==> src/rtl/k_and_s_pkg.sv <==
// K&S data path shared definitions: decoded instruction enum, opcodes, ALU ops.
// Latency: n/a (types and constants only).
// Backpressure: n/a.
package k_and_s_pkg;

   typedef enum logic [3:0] {
      I_NOP,
      I_LOAD,
      I_STORE,
      I_MOVE,
      I_ADD,
      I_SUB,
      I_AND,
      I_OR,
      I_BRANCH,
      I_BZERO,
      I_BNEG,
      I_BNNEG,
      I_BNZERO,
      I_HALT
   } decoded_instruction_type;

   localparam logic [7:0] OPC_NOP    = 8'h00;
   localparam logic [7:0] OPC_BRANCH = 8'h01;
   localparam logic [7:0] OPC_BZERO  = 8'h02;
   localparam logic [7:0] OPC_BNEG   = 8'h03;
   localparam logic [7:0] OPC_BNNEG  = 8'h0A;
   localparam logic [7:0] OPC_BNZERO = 8'h0B;
   localparam logic [7:0] OPC_LOAD   = 8'h81;
   localparam logic [7:0] OPC_STORE  = 8'h82;
   localparam logic [7:0] OPC_MOVE   = 8'h91;
   localparam logic [7:0] OPC_ADD    = 8'hA1;
   localparam logic [7:0] OPC_SUB    = 8'hA2;
   localparam logic [7:0] OPC_AND    = 8'hA3;
   localparam logic [7:0] OPC_OR     = 8'hA4;
   localparam logic [7:0] OPC_HALT   = 8'hFF;

   localparam logic [1:0] OP_OR  = 2'b00;
   localparam logic [1:0] OP_ADD = 2'b01;
   localparam logic [1:0] OP_SUB = 2'b10;
   localparam logic [1:0] OP_AND = 2'b11;

   // Unlisted opcodes fall back to NOP so a corrupted IR cannot trigger writes.
   function automatic decoded_instruction_type decode_opcode(input logic [7:0] opc);
      case (opc)
         OPC_BRANCH: decode_opcode = I_BRANCH;
         OPC_BZERO:  decode_opcode = I_BZERO;
         OPC_BNEG:   decode_opcode = I_BNEG;
         OPC_BNNEG:  decode_opcode = I_BNNEG;
         OPC_BNZERO: decode_opcode = I_BNZERO;
         OPC_LOAD:   decode_opcode = I_LOAD;
         OPC_STORE:  decode_opcode = I_STORE;
         OPC_MOVE:   decode_opcode = I_MOVE;
         OPC_ADD:    decode_opcode = I_ADD;
         OPC_SUB:    decode_opcode = I_SUB;
         OPC_AND:    decode_opcode = I_AND;
         OPC_OR:     decode_opcode = I_OR;
         OPC_HALT:   decode_opcode = I_HALT;
         default:    decode_opcode = I_NOP;
      endcase
   endfunction

endpackage

==> src/rtl/ks_data_path_p_if.sv <==
// Control-unit / RAM bundle of the K&S data path.
// Latency: n/a (wires only). slave = data path side, master = control unit + RAM side.
// Backpressure: none; the control unit sequences every cycle explicitly.
interface ks_data_path_p_if
   import k_and_s_pkg::*;
#(
   parameter int DATA_W = 16,
   parameter int ADDR_W = 5
) ();
   // control strobes and selects
   logic                    branch;
   logic                    pc_enable;
   logic                    ir_enable;
   logic                    addr_sel;
   logic                    c_sel;
   logic [1:0]              operation;
   logic                    write_reg_enable;
   logic                    flags_reg_enable;
   // status back to the control unit
   decoded_instruction_type decoded_instruction;
   logic                    zero_op;
   logic                    neg_op;
   logic                    unsigned_overflow;
   logic                    signed_overflow;
   // RAM side
   logic [ADDR_W-1:0]       ram_addr;
   logic [DATA_W-1:0]       data_out;
   logic [DATA_W-1:0]       data_in;

   modport master (
      output branch, pc_enable, ir_enable, addr_sel, c_sel, operation,
             write_reg_enable, flags_reg_enable, data_in,
      input  decoded_instruction, zero_op, neg_op, unsigned_overflow,
             signed_overflow, ram_addr, data_out
   );

   modport slave (
      input  branch, pc_enable, ir_enable, addr_sel, c_sel, operation,
             write_reg_enable, flags_reg_enable, data_in,
      output decoded_instruction, zero_op, neg_op, unsigned_overflow,
             signed_overflow, ram_addr, data_out
   );
endinterface

==> src/rtl/ks_alu.sv <==
// K&S ALU: OR/ADD/SUB/AND with zero, negative, carry/borrow and signed-overflow flags.
// Latency: combinational. Ports: i_a, i_b, i_op in; o_result and four raw flags out.
// Backpressure: none.
module ks_alu
   import k_and_s_pkg::*;
#(
   parameter int DATA_W = 16
) (
   input  logic [DATA_W-1:0] i_a,
   input  logic [DATA_W-1:0] i_b,
   input  logic [1:0]        i_op,
   output logic [DATA_W-1:0] o_result,
   output logic              o_zero,
   output logic              o_neg,
   output logic              o_uov,
   output logic              o_sov
);

   // One extra bit catches carry-out on ADD and borrow (A <u B) on SUB.
   logic [DATA_W:0] w_sum;
   logic [DATA_W:0] w_diff;

   assign w_sum  = {1'b0, i_a} + {1'b0, i_b};
   assign w_diff = {1'b0, i_a} - {1'b0, i_b};

   always_comb begin
      o_result = '0;
      o_uov    = 1'b0;
      o_sov    = 1'b0;
      case (i_op)
         OP_ADD: begin
            o_result = w_sum[DATA_W-1:0];
            o_uov    = w_sum[DATA_W];
            o_sov    = (i_a[DATA_W-1] == i_b[DATA_W-1]) &&
                       (w_sum[DATA_W-1] != i_a[DATA_W-1]);
         end
         OP_SUB: begin
            o_result = w_diff[DATA_W-1:0];
            o_uov    = w_diff[DATA_W];
            o_sov    = (i_a[DATA_W-1] != i_b[DATA_W-1]) &&
                       (w_diff[DATA_W-1] != i_a[DATA_W-1]);
         end
         OP_AND:  o_result = i_a & i_b;
         default: o_result = i_a | i_b;
      endcase
   end

   assign o_zero = (o_result == '0);
   assign o_neg  = o_result[DATA_W-1];

endmodule

==> src/rtl/ks_data_path_p.sv <==
// K&S data path: IR + decoder, register file, ALU + flags register, PC with branch mux, RAM address mux.
// Latency: state updates on the clk edge; decode, bus reads, ALU and RAM address are combinational.
// Backpressure: none; clk/rst plain ports, everything else on the ks_data_path_p_if slave modport.
module ks_data_path_p
   import k_and_s_pkg::*;
#(
   parameter int DATA_W   = 16,
   parameter int ADDR_W   = 5,
   parameter int NUM_REGS = 4
) (
   input  logic           clk,
   input  logic           rst,
   ks_data_path_p_if.slave bus
);

   localparam int REG_W = $clog2(NUM_REGS);

   if (DATA_W < 16 || NUM_REGS < 2 || (1 << REG_W) != NUM_REGS ||
       3*REG_W > DATA_W-8 || ADDR_W+REG_W > DATA_W-8) begin : g_bad_cfg
      $error("ks_data_path_p: illegal DATA_W/ADDR_W/NUM_REGS combination");
   end

   logic [DATA_W-1:0]       r_ir;
   logic [ADDR_W-1:0]       r_pc;
   logic [DATA_W-1:0]       r_regs [NUM_REGS];
   logic                    r_zero;
   logic                    r_neg;
   logic                    r_uov;
   logic                    r_sov;

   decoded_instruction_type w_dec;
   logic [ADDR_W-1:0]       w_mem_addr;
   logic [REG_W-1:0]        w_sel_a;
   logic [REG_W-1:0]        w_sel_b;
   logic [REG_W-1:0]        w_sel_c;
   logic [DATA_W-1:0]       w_bus_a;
   logic [DATA_W-1:0]       w_bus_b;
   logic [DATA_W-1:0]       w_bus_c;
   logic [DATA_W-1:0]       w_alu_res;
   logic                    w_alu_zero;
   logic                    w_alu_neg;
   logic                    w_alu_uov;
   logic                    w_alu_sov;
   logic                    w_ir_unused;

   // ---------------- instruction register and decode ----------------
   always_ff @(posedge clk) begin
      if (rst)               r_ir <= '0;
      else if (bus.ir_enable) r_ir <= bus.data_in;
   end

   assign w_dec      = decode_opcode(r_ir[DATA_W-1 -: 8]);
   assign w_mem_addr = r_ir[ADDR_W-1:0];

   // Register selects are always driven; the ALU-format layout is the default
   // so the decode stays purely combinational.
   always_comb begin
      w_sel_a = r_ir[REG_W-1:0];
      w_sel_b = r_ir[2*REG_W-1:REG_W];
      w_sel_c = r_ir[3*REG_W-1:2*REG_W];
      case (w_dec)
         I_LOAD:  w_sel_c = r_ir[ADDR_W+REG_W-1:ADDR_W];
         I_STORE: w_sel_a = r_ir[ADDR_W+REG_W-1:ADDR_W];
         I_MOVE: begin
            w_sel_b = r_ir[REG_W-1:0];
            w_sel_c = r_ir[2*REG_W-1:REG_W];
         end
         default: ;
      endcase
   end

   // Bits between the register fields and the opcode carry no meaning.
   assign w_ir_unused = ^r_ir;

   // ---------------- register file ----------------
   assign w_bus_a = r_regs[w_sel_a];
   assign w_bus_b = r_regs[w_sel_b];
   assign w_bus_c = bus.c_sel ? bus.data_in : w_alu_res;

   always_ff @(posedge clk) begin
      if (rst) begin
         for (int i = 0; i < NUM_REGS; i++) r_regs[i] <= '0;
      end else if (bus.write_reg_enable) begin
         r_regs[w_sel_c] <= w_bus_c;
      end
   end

   // ---------------- ALU and flags ----------------
   ks_alu #(.DATA_W(DATA_W)) u_alu (
      .i_a      (w_bus_a),
      .i_b      (w_bus_b),
      .i_op     (bus.operation),
      .o_result (w_alu_res),
      .o_zero   (w_alu_zero),
      .o_neg    (w_alu_neg),
      .o_uov    (w_alu_uov),
      .o_sov    (w_alu_sov)
   );

   always_ff @(posedge clk) begin
      if (rst) begin
         r_zero <= 1'b0;
         r_neg  <= 1'b0;
         r_uov  <= 1'b0;
         r_sov  <= 1'b0;
      end else if (bus.flags_reg_enable) begin
         r_zero <= w_alu_zero;
         r_neg  <= w_alu_neg;
         r_uov  <= w_alu_uov;
         r_sov  <= w_alu_sov;
      end
   end

   // ---------------- program counter ----------------
   always_ff @(posedge clk) begin
      if (rst)               r_pc <= '0;
      else if (bus.pc_enable) r_pc <= bus.branch ? w_mem_addr : r_pc + 1'b1;
   end

   // ---------------- outputs ----------------
   assign bus.decoded_instruction = w_dec;
   assign bus.zero_op             = r_zero;
   assign bus.neg_op              = r_neg;
   assign bus.unsigned_overflow   = r_uov;
   assign bus.signed_overflow     = r_sov;
   assign bus.ram_addr            = bus.addr_sel ? r_pc : w_mem_addr;
   assign bus.data_out            = w_bus_a;

endmodule
==> src/flat_wrapper.sv <==
// flat-port wrapper written by rule: the top's interface ports become plain ports
module ks_data_path_p_flat import k_and_s_pkg::*;
#(
   parameter int DATA_W   = 16,
   parameter int ADDR_W   = 5,
   parameter int NUM_REGS = 4
)
  (clk, rst, bus_branch, bus_pc_enable, bus_ir_enable, bus_addr_sel, bus_c_sel, bus_operation, bus_write_reg_enable, bus_flags_reg_enable, bus_data_in, bus_decoded_instruction, bus_zero_op, bus_neg_op, bus_unsigned_overflow, bus_signed_overflow, bus_ram_addr, bus_data_out);
  ks_data_path_p_if #(.DATA_W(DATA_W), .ADDR_W(ADDR_W)) bus_i ();
  input  logic clk;
  input  logic rst;
  input wire logic [$bits(bus_i.branch)-1:0] bus_branch;
  input wire logic [$bits(bus_i.pc_enable)-1:0] bus_pc_enable;
  input wire logic [$bits(bus_i.ir_enable)-1:0] bus_ir_enable;
  input wire logic [$bits(bus_i.addr_sel)-1:0] bus_addr_sel;
  input wire logic [$bits(bus_i.c_sel)-1:0] bus_c_sel;
  input wire logic [$bits(bus_i.operation)-1:0] bus_operation;
  input wire logic [$bits(bus_i.write_reg_enable)-1:0] bus_write_reg_enable;
  input wire logic [$bits(bus_i.flags_reg_enable)-1:0] bus_flags_reg_enable;
  input wire logic [$bits(bus_i.data_in)-1:0] bus_data_in;
  output wire logic [$bits(bus_i.decoded_instruction)-1:0] bus_decoded_instruction;
  output wire logic [$bits(bus_i.zero_op)-1:0] bus_zero_op;
  output wire logic [$bits(bus_i.neg_op)-1:0] bus_neg_op;
  output wire logic [$bits(bus_i.unsigned_overflow)-1:0] bus_unsigned_overflow;
  output wire logic [$bits(bus_i.signed_overflow)-1:0] bus_signed_overflow;
  output wire logic [$bits(bus_i.ram_addr)-1:0] bus_ram_addr;
  output wire logic [$bits(bus_i.data_out)-1:0] bus_data_out;
  assign bus_i.branch = bus_branch;
  assign bus_i.pc_enable = bus_pc_enable;
  assign bus_i.ir_enable = bus_ir_enable;
  assign bus_i.addr_sel = bus_addr_sel;
  assign bus_i.c_sel = bus_c_sel;
  assign bus_i.operation = bus_operation;
  assign bus_i.write_reg_enable = bus_write_reg_enable;
  assign bus_i.flags_reg_enable = bus_flags_reg_enable;
  assign bus_i.data_in = bus_data_in;
  assign bus_decoded_instruction = bus_i.decoded_instruction;
  assign bus_zero_op = bus_i.zero_op;
  assign bus_neg_op = bus_i.neg_op;
  assign bus_unsigned_overflow = bus_i.unsigned_overflow;
  assign bus_signed_overflow = bus_i.signed_overflow;
  assign bus_ram_addr = bus_i.ram_addr;
  assign bus_data_out = bus_i.data_out;
  ks_data_path_p #(.DATA_W(DATA_W), .ADDR_W(ADDR_W), .NUM_REGS(NUM_REGS)) u_core (.clk(clk), .rst(rst), .bus(bus_i));
endmodule
==> config.mk <==
export PLATFORM = ihp-sg13g2
export DESIGN_NAME = ks_data_path_p_flat
export DESIGN_NICKNAME = d
export VERILOG_FILES = /design/src/rtl/k_and_s_pkg.sv /design/src/rtl/ks_data_path_p_if.sv /design/src/rtl/ks_alu.sv /design/src/rtl/ks_data_path_p.sv /design/src/flat_wrapper.sv
export SDC_FILE = /design/constraint.sdc
export NUM_CORES = 1
export LEC_CHECK = 0
export ABC_AREA = 1
export ABC_CLOCK_PERIOD_IN_PS = 4400
export BUFFER_PORTS_ARGS = -buffer_cell sg13g2_buf_2
export CAP_MARGIN = 10
export CELL_PAD_IN_SITES_DETAIL_PLACEMENT = 2
export CELL_PAD_IN_SITES_GLOBAL_PLACEMENT = 2
export CORE_ASPECT_RATIO = 1.2
export CORE_MARGIN = 18
export CORE_UTILIZATION = 41
export DETAILED_ROUTE_END_ITERATION = 12
export PLACE_DENSITY = 0.95
export SLEW_MARGIN = 20
export SYNTH_ARGS = -nofsm -noshare
export SYNTH_HDL_FRONTEND = slang
export SYNTH_SLANG_ARGS = --single-unit
==> constraint.sdc <==
create_clock -name clk -period 4.4 [get_ports clk]
set_input_delay 0.44 -clock clk [delete_from_list [all_inputs] [get_ports clk]]
set_output_delay 0.44 -clock clk [all_outputs]
set_load 0.1 [all_outputs]
# Word-level counts from Yosys, hierarchy flattened
# Memory sizes are Yosys's and may differ from the RTL's.
# Index checks and enable logic that the tools add are counted.
classes:
  n_reduce_logical: 4
  n_bitwise: 2
  n_eq_ne: 23
  addsub: 3
  mux: 18
ops:
  columns: ["op", "count"]
  rows:
  - ["== test 8 bit (second input constant)", 8]
  - ["one-hot mux 4 bit (13 select lines)", 1]
  - ["one-hot mux 16 bit (3 select lines)", 1]
  - ["two-way mux 16 bit", 2]
  - ["adder 16 x 16 -> 17 bit", 1]
  - ["subtractor 16 x 16 -> 17 bit", 1]
  - ["bitwise AND 16 bit", 1]
  - ["== test 8 x 2 -> 1 bit (second input constant)", 2]
  - ["== test 8 x 4 -> 1 bit (second input constant)", 2]
  - ["logical NOT 16 bit", 1]
  - ["bitwise OR 16 bit", 1]
  - ["OR reduction 16 bit", 1]
  - ["two-way mux 5 bit", 2]
  - ["== test 4 x 2 -> 1 bit (second input constant)", 2]
  - ["== test 8 x 1 -> 1 bit (second input constant)", 1]
  - ["two-way mux 1 bit", 6]
  - ["two-way mux 2 bit", 3]
  - ["adder 5 x 1 -> 5 bit (second input constant)", 1]
  - ["== test 2 bit (second input constant)", 2]
  - ["== test 4 x 1 -> 1 bit (second input constant)", 1]
  - ["one-hot mux 1 bit (2 select lines)", 2]
  - ["one-hot mux 2 bit (2 select lines)", 1]
  - ["!= test 1 bit", 3]
  - ["== test 2 x 1 -> 1 bit (second input constant)", 1]
  - ["2 further kinds", 3]
totals:
  memories: 1
  input_bits: 27
  out_inout_bits: 29
  mem_bits_rw: 64
  ff_bits: 25
  word_cells: 57
mem_list:
  columns: ["memory", "words", "width", "read_ports", "rd_ports_with_merged_regs", "write_ports", "line", "source"]
  rows:
  - ["u_core.r_regs", 4, 16, 2, 0, 4, "ks_data_path_p.sv:25", "logic [DATA_W-1:0] r_regs [NUM_REGS];"]

# Depth between registers and ports, before layout
# Gate-level depths: netlist of the first run.
# An unclocked memory read counts as a cell.
depth:
  ltp_word: 9
  mapped_depth: 43
  mapped_depth_nobuf: 43

# Hierarchy
# From an unflattened synthesis of the first run, not the netlist that was laid out.
unflattened:
  hier_cells: 1155
  hier_area_um2: 13146.5
by_module_without_submodules:
  columns: ["mod", "instances", "area_each_um2", "cells_each"]
  rows:
  - ["ks_data_path_p", 1, 10485.4, 840]
  - ["ks_alu", 1, 2661.1, 315]

# Worst setup path after synthesis of the first run
# Ideal clock, no wire load.
synth_path:
  path_kind: "register to register"
  startpoint: "register u_core.r_ir[10]"
  endpoint: "memory u_core.r_regs[3][14]"
  arrival_time_ns: 3.305
  synth_period_minus_slack_ns: 3.436
  path_stages_with_launch: 38
  setup_slack_ns: 0.964
  cell_sequence: "dfrbpq_1 inv_8 nand2_2 nor3_2 nand2_2 o21ai_1 buf_8 a21oi_2 a22oi_1 nand2b_2 nand2_2 nand2_2 nand2_2 nand2_2 nand2_2 nand2_2 nand2_2 nand2_2 [... 2 more ...] nand2_2 nand2_2 nand2_2 nand2_2 nand2_2 nand2_2 nand2_2 nand2_2 nand2_2 nand2_2 nand2_2 nand2_2 nand2_2 nand2_2 nand3_1 nand2_2 o21ai_1 a21oi_1"
synth_lines:
  columns: ["element", "line", "source"]
  rows:
  - ["from (decl)", "ks_data_path_p.sv:23", "logic [DATA_W-1:0] r_ir;"]
  - ["from (signal assigned)", "ks_data_path_p.sv:49", "else if (bus.ir_enable) r_ir <= bus.data_in;"]
  - ["to (decl)", "ks_data_path_p.sv:25", null]

==> metrics, run 1 <==
status finished with violations; violated checks max-fanout violations; layout net count 1196; CTS Hold Bufs 0; crit-path max cell delay 0.47 ns; vias per cell 6.43; Fmax 0.254 GHz; initial core utilization 41.7%; crit start category flip-flop; DRT antenna net count 0; fin crit period 3.94 ns; Max Clock Skew 0.00391 ns; DIE HEIGHT 224 um; WS Path Type reg -> reg; Setup WS post-layout 0.461 ns; via count 7552; CTS tree built; Root Buffer buf_8; share of cells above drive strength 1 13.4%; HPWL after detailed placement 28100 um; Final setup viols 0; post-synthesis sequential area ratio 35.8%; 1st-pass router iterations 4; final hold slack 0.309 ns; DR DRC count 0; Worst-path clk slew 0.03 ns; max-slew headroom at the worst pin 78.8%; Max Transition Viols Final 0; pins over their fanout limit 1; setup slack at placement 0.735 ns; Worst Setup End Kind flip-flop; Max VDD drop 0.00558 V; DIE AREA 43100 sq um; num ports 56; cell mode on critical path nand2_2; clock buffer count from CTS 17; CTS max path bufs 2; Area growth, synth to finish 15.4%; Total Wirelength 37900 um; Avg Cell Area, Syn 12.1 sq um; post-CTS sizing 0; Tightest Pin Transition 0.531 ns; worst-path fanout max 8; drt initial violations 505; Placer Congestion 0.470; Metal4 usage 0.664%; unrepaired setup endpoints after global routing no; slowest CP cell o21ai_1; GR Overflow Total 0; Power Density 177 nW/um^2; Leak Pwr 965 nW; WP data arrival 4.10 ns; Yosys top cell by area dfrbpq_1; insertion delay to the later sink of the worst-skew pair 0.30 ns; CTS sink cnt 88; Tap Cells 0; Worst Hold Class reg -> reg; global-route wire length before repair 57800 um; Port Buffers 55; post-synth top area share 35.8%; Placed Area 13100 sq um; Post-CTS Setup Inserts 0; initial antenna violation count 0; die span in x 193 um; GR Util Metal3 15.8%; Hold Fails Final Rpt 0; htree depth 4; # diodes 0; YS warnings 1; Most Crowded Layer GR Metal2; final setup TNS 0 ns; core box area 28900 sq um; most common cell after layout, fill and taps aside nand2_1; vias in the first global route 7702; fillers 2051; GRT Total Usage 11.8%; worst path required time 4.56 ns; Cells after Synth 998; largest net degree at the start of global routing 17; most frequent cells in the layout nand2_1, a21oi_1, o21ai_1; mean routed wirelength per cell 32.2 um; # rows 49; Max Cap Violations 0; Metal2 usage 32.2%; synthesized area 12100 sq um; Synth Register Bits 88; Tcrit/Tclk final 89.5%; setup slack, reg-to-reg 0.46 ns; Synth cell types 34; Synth area leaders dfrbpq_1, nand2_1, a21oi_1; post-route cell area 13900 sq um
-- kinds of logic after synthesis --
group,share of synthesized area [%]
simple gates,30.2
compound gates,24.0
buf+inv,9.83
flops,35.8
xor+xnor,0.120
other cells,0.0602
-- worst max-delay path: cells and delay by family (launching register included) --
family / cells / cell delay [ns]
and+or+nand+nor: 22 / 2.06
DFF: 1 / 0.24
AOI/OAI and AO/OA: 6 / 1.21
buffers and inverters: 2 / 0.27
-- synthesized netlist by cell type --
library cell	n
a21o_1	16
a21oi_1	133
a21oi_2	5
a221oi_1	4
a22oi_1	18
and2_1	3
and3_1	1
buf_1	35
buf_16	1
buf_2	6
buf_4	3
buf_8	4
dfrbpq_1	88
inv_1	114
inv_2	6
inv_4	1
inv_8	1
nand2_1	188
nand2_2	61
nand2b_1	11
nand2b_2	3
nand3_1	85
nand3b_1	1
nand4_1	1
nor2_1	59
nor2_2	6
nor2b_1	7
nor2b_2	1
nor3_1	2
nor3_2	1
nor4_1	3
o21ai_1	128
tiehi	1
xnor2_1	1
-- final cells by class --
class / instances / area (sq um) / share of cell area (%)
Multi-Input combinational cell: 738 / 6560 / 47.1
Sequential cell: 88 / 4310 / 31.0
Timing Repair Buffer: 114 / 929 / 6.67
Clock inverter: 8 / 43.5 / 0.313
Tie cell: 88 / 639 / 4.59
Inverter: 122 / 693 / 4.98
Clock buffer: 17 / 749 / 5.38
-- metal layers --
metal / vias up / routed length (um) / part of all wire [%]
Metal1: 3616 / - / -
Metal2: 3665 / 21600 / 57
Metal3: 269 / 14300 / 38
Metal4: 2 / 1960 / 5.2
Metal5: - / 31 / 0.082
-- path summary, 6_finish.rpt --
| path | from | to | cells after the start |
|---|---|---|---|
| worst max-delay path | u_core.r_ir[9] | u_core.r_regs[3][14] | 30 |
| worst min-delay path | u_core.r_regs[0][12] | u_core.r_regs[0][12] | 2 |
| worst max register to register | u_core.r_ir[9] | u_core.r_regs[3][14] | 30 |
| worst min register to register | u_core.r_regs[0][12] | u_core.r_regs[0][12] | 2 |
-- sequential cells by signal, summed over array words and instances (netlist names) --
signal and count:
u_core.bus.zero_op 1, u_core.bus.neg_op 1, u_core.r_ir 15, u_core.bus.unsigned_overflow 1, u_core.r_regs 64, u_core.bus.signed_overflow 1, u_core.r_pc 5
-- per-stage QoR --
stage,utilization [%],instances,power [mW]
finish,48.2,1175,2.46
global route,48.2,1175,2.54
CTS,48.2,1175,2.46
detailed placement,45.4,1150,1.62
global placement,45.4,1150,1.60
floorplan,-,1085,1.49
-- power by group --
group | switching, mW | internal [mW] | total [mW]
clock network | 0.280 | 0.550 | 0.830
logic | 0.344 | 0.119 | 0.463
registers | 0.0284 | 1.14 | 1.16
total | 0.652 | 1.80 | 2.46
No activity file was read; power rests on OpenSTA's default activity.
==> inputs of run 2 (changes only) <==
Settings changed: BUFFER_PORTS_ARGS -buffer_cell sg13g2_buf_2 to -buffer_cell sg13g2_buf_4.
==> run 2 against run 1 <==
The run still ends with max-fanout violations unresolved. Global-route usage rose by 0.48 points. Via count rose by 1.5%. Clock skew rose by 0.0033 ns. Final area rose by 2.2%.
==> metrics, run 2 (synthesis results as in run 1) <==
violated checks max-fanout violations (unchanged); setup slack, reg-to-reg 0.48 ns (was 0.46 ns); Worst-path clk slew 0.03 ns (about the same); combinational share of power 19.3% (was 18.8%); Leak Pwr 958 nW (was 965 nW); num ports 56 (unchanged); insertion delay to the later sink of the worst-skew pair 0.31 ns (was 0.30 ns); Hold Fails Final Rpt 0 (unchanged); Power Density 174 nW/um^2 (was 177 nW/um^2); Placed Area 13400 sq um (was 13100 sq um); post-CTS sizing 0 (unchanged); Max Cap Violations 0 (unchanged); max-slew headroom at the worst pin 75.9% (was 78.8%); initial core utilization 41.7% (unchanged); Metal2 wire length 21800 um (was 21600 um); DIE HEIGHT 224 um (unchanged); WS Path Type reg -> reg (unchanged); DIE AREA 43100 sq um (unchanged); Max Clock Skew 0.00722 ns (was 0.00391 ns); Max Transition Viols Final 0 (unchanged); vias in the first global route 7745 (was 7702); Tap Cells 0 (unchanged); Final setup viols 0 (unchanged); Final Util 49.2% (was 48.2%); GR Overflow Total 0 (unchanged); switching share of total power 26.6% (was 26.5%); min-delay src u_core.r_regs[2][8] (was u_core.r_regs[0][12]); worst path required time 4.57 ns (was 4.56 ns); unrepaired setup endpoints after global routing no (unchanged); clock buffer count from CTS 17 (unchanged); # rows 49 (unchanged); die span in x 193 um (unchanged); 1st-pass router iterations 5 (was 4); mean routed wirelength per cell 33.0 um (was 32.2 um); crit start category flip-flop (unchanged); Placer Congestion 0.458 (was 0.470); switching pwr 659 uW (was 652 uW); WP data arrival 4.09 ns (was 4.10 ns); slowest CP cell o21ai_1 (unchanged); final setup TNS 0 ns (unchanged); crit-path max cell delay 0.24 ns (was 0.47 ns); max reg flops 64 (unchanged); Total Wirelength 38800 um (was 37900 um); Port Buffers 55 (unchanged); pins over their fanout limit 1 (unchanged); fin crit period 3.92 ns (was 3.94 ns); Root Buffer buf_8 (unchanged); HPWL after detailed placement 28100 um (about the same); Biggest register u_core.r_regs (unchanged); CTS Hold Bufs 0 (unchanged); share of cells above drive strength 1 13.4% (unchanged); share of power burned in registers 47.0% (was 47.4%); Tcrit/Tclk final 89.1% (was 89.5%); drt initial violations 572 (was 505); clock share of power 33.7% (was 33.8%); most common cell after layout, fill and taps aside nand2_1 (unchanged); worst-path fanout max 8 (unchanged); core box area 28900 sq um (unchanged); hold path depth 2 (unchanged); Worst Hold Class reg -> reg (unchanged); layout net count 1196 (unchanged); Max VDD drop 0.00391 V (was 0.00558 V); htree depth 4 (unchanged); DR DRC count 0 (unchanged); setup slack at placement 0.598 ns (was 0.735 ns); DRT antenna net count 0 (unchanged); CTS tree built (unchanged); Metal3 wire len 14300 um (about the same); global-route wire length before repair 59500 um (was 57800 um); Fmax 0.255 GHz (was 0.254 GHz); Worst Setup End Kind flip-flop (unchanged); Tightest Pin Transition 0.604 ns (was 0.531 ns); most frequent cells in the layout nand2_1, a21oi_1, o21ai_1 (unchanged); post-route cell area 14200 sq um (was 13900 sq um); fillers 2014 (was 2051); vias per cell 6.52 (was 6.43); GRT Total Usage 12.2% (was 11.8%); cell mode on critical path nand2_2 (unchanged); design internal power 1.82 mW (was 1.80 mW); initial antenna violation count 0 (unchanged); Setup WS post-layout 0.478 ns (was 0.461 ns); FF-to-FF path depth 42 (was 30); Area growth, synth to finish 17.9% (was 15.4%); largest net degree at the start of global routing 17 (unchanged); DR WL Metal4 2590 um (was 1960 um); Largest regs u_core.r_regs: 64 flops, u_core.r_ir: 15 flops, u_core.r_pc: 5 flops (unchanged); Crit Reg-Reg Endpoint u_core.r_regs[3][14] (unchanged); status finished with violations (unchanged); Post-CTS Setup Inserts 0 (unchanged); via count 7665 (was 7552); CTS max path bufs 2 (unchanged); CTS sink cnt 88 (unchanged); Hold Path Sink u_core.r_regs[2][8] (was u_core.r_regs[0][12]); # diodes 0 (unchanged); Crit Reg-Reg Startpoint u_core.r_ir[10] (was u_core.r_ir[9])
-- run 2: changes by cell type in the layout (fill, tap and decap cells not counted) --
| cell | before | now |
|---|---|---|
| buf_2 | 56 | 1 |
| buf_4 | 0 | 55 |
-- run 2: how the worst max path moves through the flow --
stage | from | end | slack [ns] | cells after the start
floorplan | u_core.r_ir[10] | u_core.r_regs[3][14] | 0.96 | 37
global placement | u_core.r_ir[10] | u_core.r_regs[3][14] | 0.78 | 31
detailed placement | u_core.r_ir[9] | u_core.r_regs[3][14] | 0.60 | 30
CTS | u_core.r_ir[10] | u_core.r_regs[3][14] | 0.41 | 33
global route | u_core.r_ir[10] | u_core.r_regs[3][14] | 0.12 | 42
finish | u_core.r_ir[10] | u_core.r_regs[3][14] | 0.48 | 42
-- run 2: critical path: cells and delay by family, from the launching register on --
kind	cells	cell delay, ns
compound gates	3	0.52
buf+inv	3	0.41
flops	1	0.23
simple gates	36	2.62
-- run 2: final cells by class --
class	count	area (sq um)	area share, %
clock buffers	17	749	5.27
clock inverters	8	43.5	0.306
inverters	122	693	4.87
multi-input cells	738	6560	46.1
flip-flops and latches	88	4310	30.3
tie cells	88	639	4.49
repair buffers	114	1230	8.64
-- run 2: through the flow --
step	instances	power (mW)	hold slack, ns
final	1175	2.48	0.309
after floorplan	1085	1.49	0.278
after CTS	1173	2.48	0.301
after detailed placement	1148	1.63	0.299
after global routing	1175	2.57	0.309
after global placement	1148	1.61	0.292
-- run 2: power groups by stage --
| stage | clock, mW | sequential [mW] | combinational, mW |
|---|---|---|---|
| 2_1_floorplan | 0 | 1.17 | 0.325 |
| 4_1_cts | 0.846 | 1.16 | 0.472 |
| 3_5_place_dp | 0 | 1.17 | 0.455 |
| 3_3_place_gp | 0 | 1.17 | 0.441 |
| 5_1_grt | 0.878 | 1.17 | 0.523 |
| 6_report | 0.835 | 1.16 | 0.479 |
-- run 2: layer usage --
metal	up-vias	global-route usage, %	share of wire, %
Metal1	3620	-	-
Metal5	-	0	0.14
Metal4	10	0.694	6.7
Metal3	324	15.8	37
Metal2	3711	34.4	56
==> inputs of run 3 (changes only) <==
Settings changed: CORE_MARGIN 18 to not set, CTS_BUF_LIST set to sg13g2_buf_8.
==> run 3 against run 2 <==
The flow still finishes with violations (max-fanout violations). Flip-flop and latch count did not move. Clock skew up 0.0037 ns. First-iteration DRC count fell by 12%. Non-clock buffer count is 1 lower. Sequential share of layout area rose by 0.78 points. Largest power group unchanged. Highest routed layer is now Metal4.
==> metrics, run 3 (synthesis results as in run 1) <==
Root Buffer buf_8 (unchanged); # diodes 0 (unchanged); Power Density 155 nW/um^2 (was 174 nW/um^2); worst setup path endpoint u_core.r_regs[3][14] (unchanged); DRT antenna net count 0 (unchanged); Tightest Pin Transition 0.516 ns (was 0.604 ns); max-slew headroom at the worst pin 79.4% (was 75.9%); final hold slack 0.304 ns (was 0.309 ns); Hold Fails Final Rpt 0 (unchanged); Max VDD drop 0.00651 V (was 0.00391 V); worst path required time 4.50 ns (was 4.57 ns); fin crit period 3.78 ns (was 3.92 ns); multi-input logic area 6560 sq um (unchanged); GRT Total Usage 11.6% (was 12.2%); Max Clock Skew 0.0109 ns (was 0.00722 ns); Crit Reg-Reg Endpoint u_core.r_regs[3][14] (unchanged); initial antenna violation count 0 (unchanged); DIE AREA 42700 sq um (was 43100 sq um); cell mode on critical path nand2_2 (unchanged); Leak Pwr 966 nW (was 958 nW); DR DRC count 0 (unchanged); worst-path fanout max 7 (was 8); violated checks max-fanout violations (unchanged); Total Wirelength 36500 um (was 38800 um); Max Cap Violations 0 (unchanged); max reg flops 64 (unchanged); Port Buffers 55 (unchanged); drt initial violations 506 (was 572); Crit Reg-Reg Startpoint u_core.r_ir[13] (was u_core.r_ir[10]); Worst-path clk slew 0.03 ns (about the same); die span in x 192 um (was 193 um); most common cell after layout, fill and taps aside nand2_1 (unchanged); share of cells above drive strength 1 13.4% (about the same); GR Overflow Total 0 (unchanged); status finished with violations (unchanged); clock buffer count from CTS 17 (unchanged); Placer Congestion 0.455 (was 0.458); Largest regs u_core.r_regs: 64 flops, u_core.r_ir: 15 flops, u_core.r_pc: 5 flops (unchanged); DIE HEIGHT 223 um (was 224 um); fillers 2043 (was 2014); initial core utilization 41.7% (unchanged); via count 7486 (was 7665); pins over their fanout limit 1 (unchanged); post-CTS sizing 0 (unchanged); Sequential Area 4310 sq um (unchanged); Area growth, synth to finish 15.0% (was 17.9%); setup slack, reg-to-reg 0.62 ns (was 0.48 ns); Critical Path Stages 38 (was 42); layout net count 1195 (was 1196); CTS sink cnt 88 (unchanged); unrepaired setup endpoints after global routing no (unchanged); final setup TNS 0 ns (unchanged); Tcrit/Tclk final 85.9% (was 89.1%); slowest CP cell o21ai_1 (unchanged); largest net degree at the start of global routing 17 (unchanged); crit start category flip-flop (unchanged); Fmax 0.264 GHz (was 0.255 GHz); worst setup path startpoint u_core.r_ir[13] (was u_core.r_ir[10]); global-route wire length before repair 55600 um (was 59500 um); Worst Setup End Kind flip-flop (unchanged); CTS tree built (unchanged); Max Transition Viols Final 0 (unchanged); vias per cell 6.38 (was 6.52); most frequent cells in the layout nand2_1, a21oi_1, o21ai_1 (unchanged); num ports 56 (unchanged); # rows 49 (unchanged); CP Buf/Inv Count 1 (was 3); htree depth 4 (unchanged); mean routed wirelength per cell 31.1 um (was 33.0 um); Worst Hold Class reg -> reg (unchanged); insertion delay to the later sink of the worst-skew pair 0.24 ns (was 0.31 ns); CTS max path bufs 2 (unchanged); CTS Hold Bufs 0 (unchanged); Biggest register u_core.r_regs (unchanged); core box area 28900 sq um (unchanged); HPWL after detailed placement 27700 um (was 28100 um); FF-to-FF path depth 38 (was 42); Tap Cells 0 (unchanged); 1st-pass router iterations 5 (unchanged); delay-heaviest family, CP simple AND/OR/NAND/NOR gates (unchanged); WS Path Type reg -> reg (unchanged); crit-path max cell delay 0.46 ns (was 0.24 ns); Final setup viols 0 (unchanged); Post-CTS Setup Inserts 0 (unchanged); WP data arrival 3.88 ns (was 4.09 ns); vias in the first global route 7504 (was 7745)
[run 3: cell count changes in the layout (fill, tap and decap cells not counted), sizes merged]
cell,previous run,this run
buf,131,130
[run 3: layer usage]
metal	vias up	track usage, %	routed length (um)
Metal1	3631	-	-
Metal2	3636	32.9	21300
Metal3	219	15.5	13800
Metal4	0	0.0422	1440
Metal5	-	0	0
[run 3: worst min path at each step]
stage	start	end	slack [ns]	cells after the start
floorplan	u_core.r_regs[0][10]	u_core.r_regs[0][10]	0.28	2
global placement	u_core.r_regs[0][10]	u_core.r_regs[0][10]	0.29	2
detailed placement	u_core.r_regs[0][10]	u_core.r_regs[0][10]	0.29	2
CTS	u_core.r_regs[0][10]	u_core.r_regs[0][10]	0.30	2
global route	u_core.r_regs[0][10]	u_core.r_regs[0][10]	0.32	2
finish	u_core.r_regs[0][10]	u_core.r_regs[0][10]	0.30	2
[run 3: area by class of cell]
type | instances | share of cell area [%]
Clock buffer | 17 | 2.89
Clock inverter | 8 | 0.314
Inverter | 122 | 5.00
Multi-Input combinational cell | 738 | 47.3
Sequential cell | 88 | 31.1
Tie cell | 88 | 4.61
Timing Repair Buffer | 113 | 8.80
[run 3: per-stage QoR]
| step | area (sq um) | worst slack [ns] | util [%] | power (mW) | cells |
|---|---|---|---|---|---|
| after floorplan | 12700 | 0.964 | - | 1.49 | 1085 |
| after global placement | 13400 | 0.927 | 46.4 | 1.61 | 1149 |
| after detailed placement | 13400 | 0.727 | 46.4 | 1.63 | 1149 |
| after CTS | 13900 | 0.663 | 48.0 | 2.15 | 1174 |
| after global routing | 13900 | 0.250 | 48.0 | 2.24 | 1174 |
| final | 13900 | 0.619 | 48.0 | 2.15 | 1174 |
[run 3: worst reg2reg max path, delay by kind of cell, from the launching register on]
kind                   cells  stage delay [ns]
buffers and inverters      1             0.03
AO/OA/AOI/OAI              4             1.02
flip-flops                 1             0.20
AND/OR/NAND/NOR           33             2.41
[run 3: where the power goes]
group	switching, mW	internal, mW
Clock	0.229	0.287
Sequential	0.0282	1.13
Combinational	0.340	0.132
Total	0.597	1.55
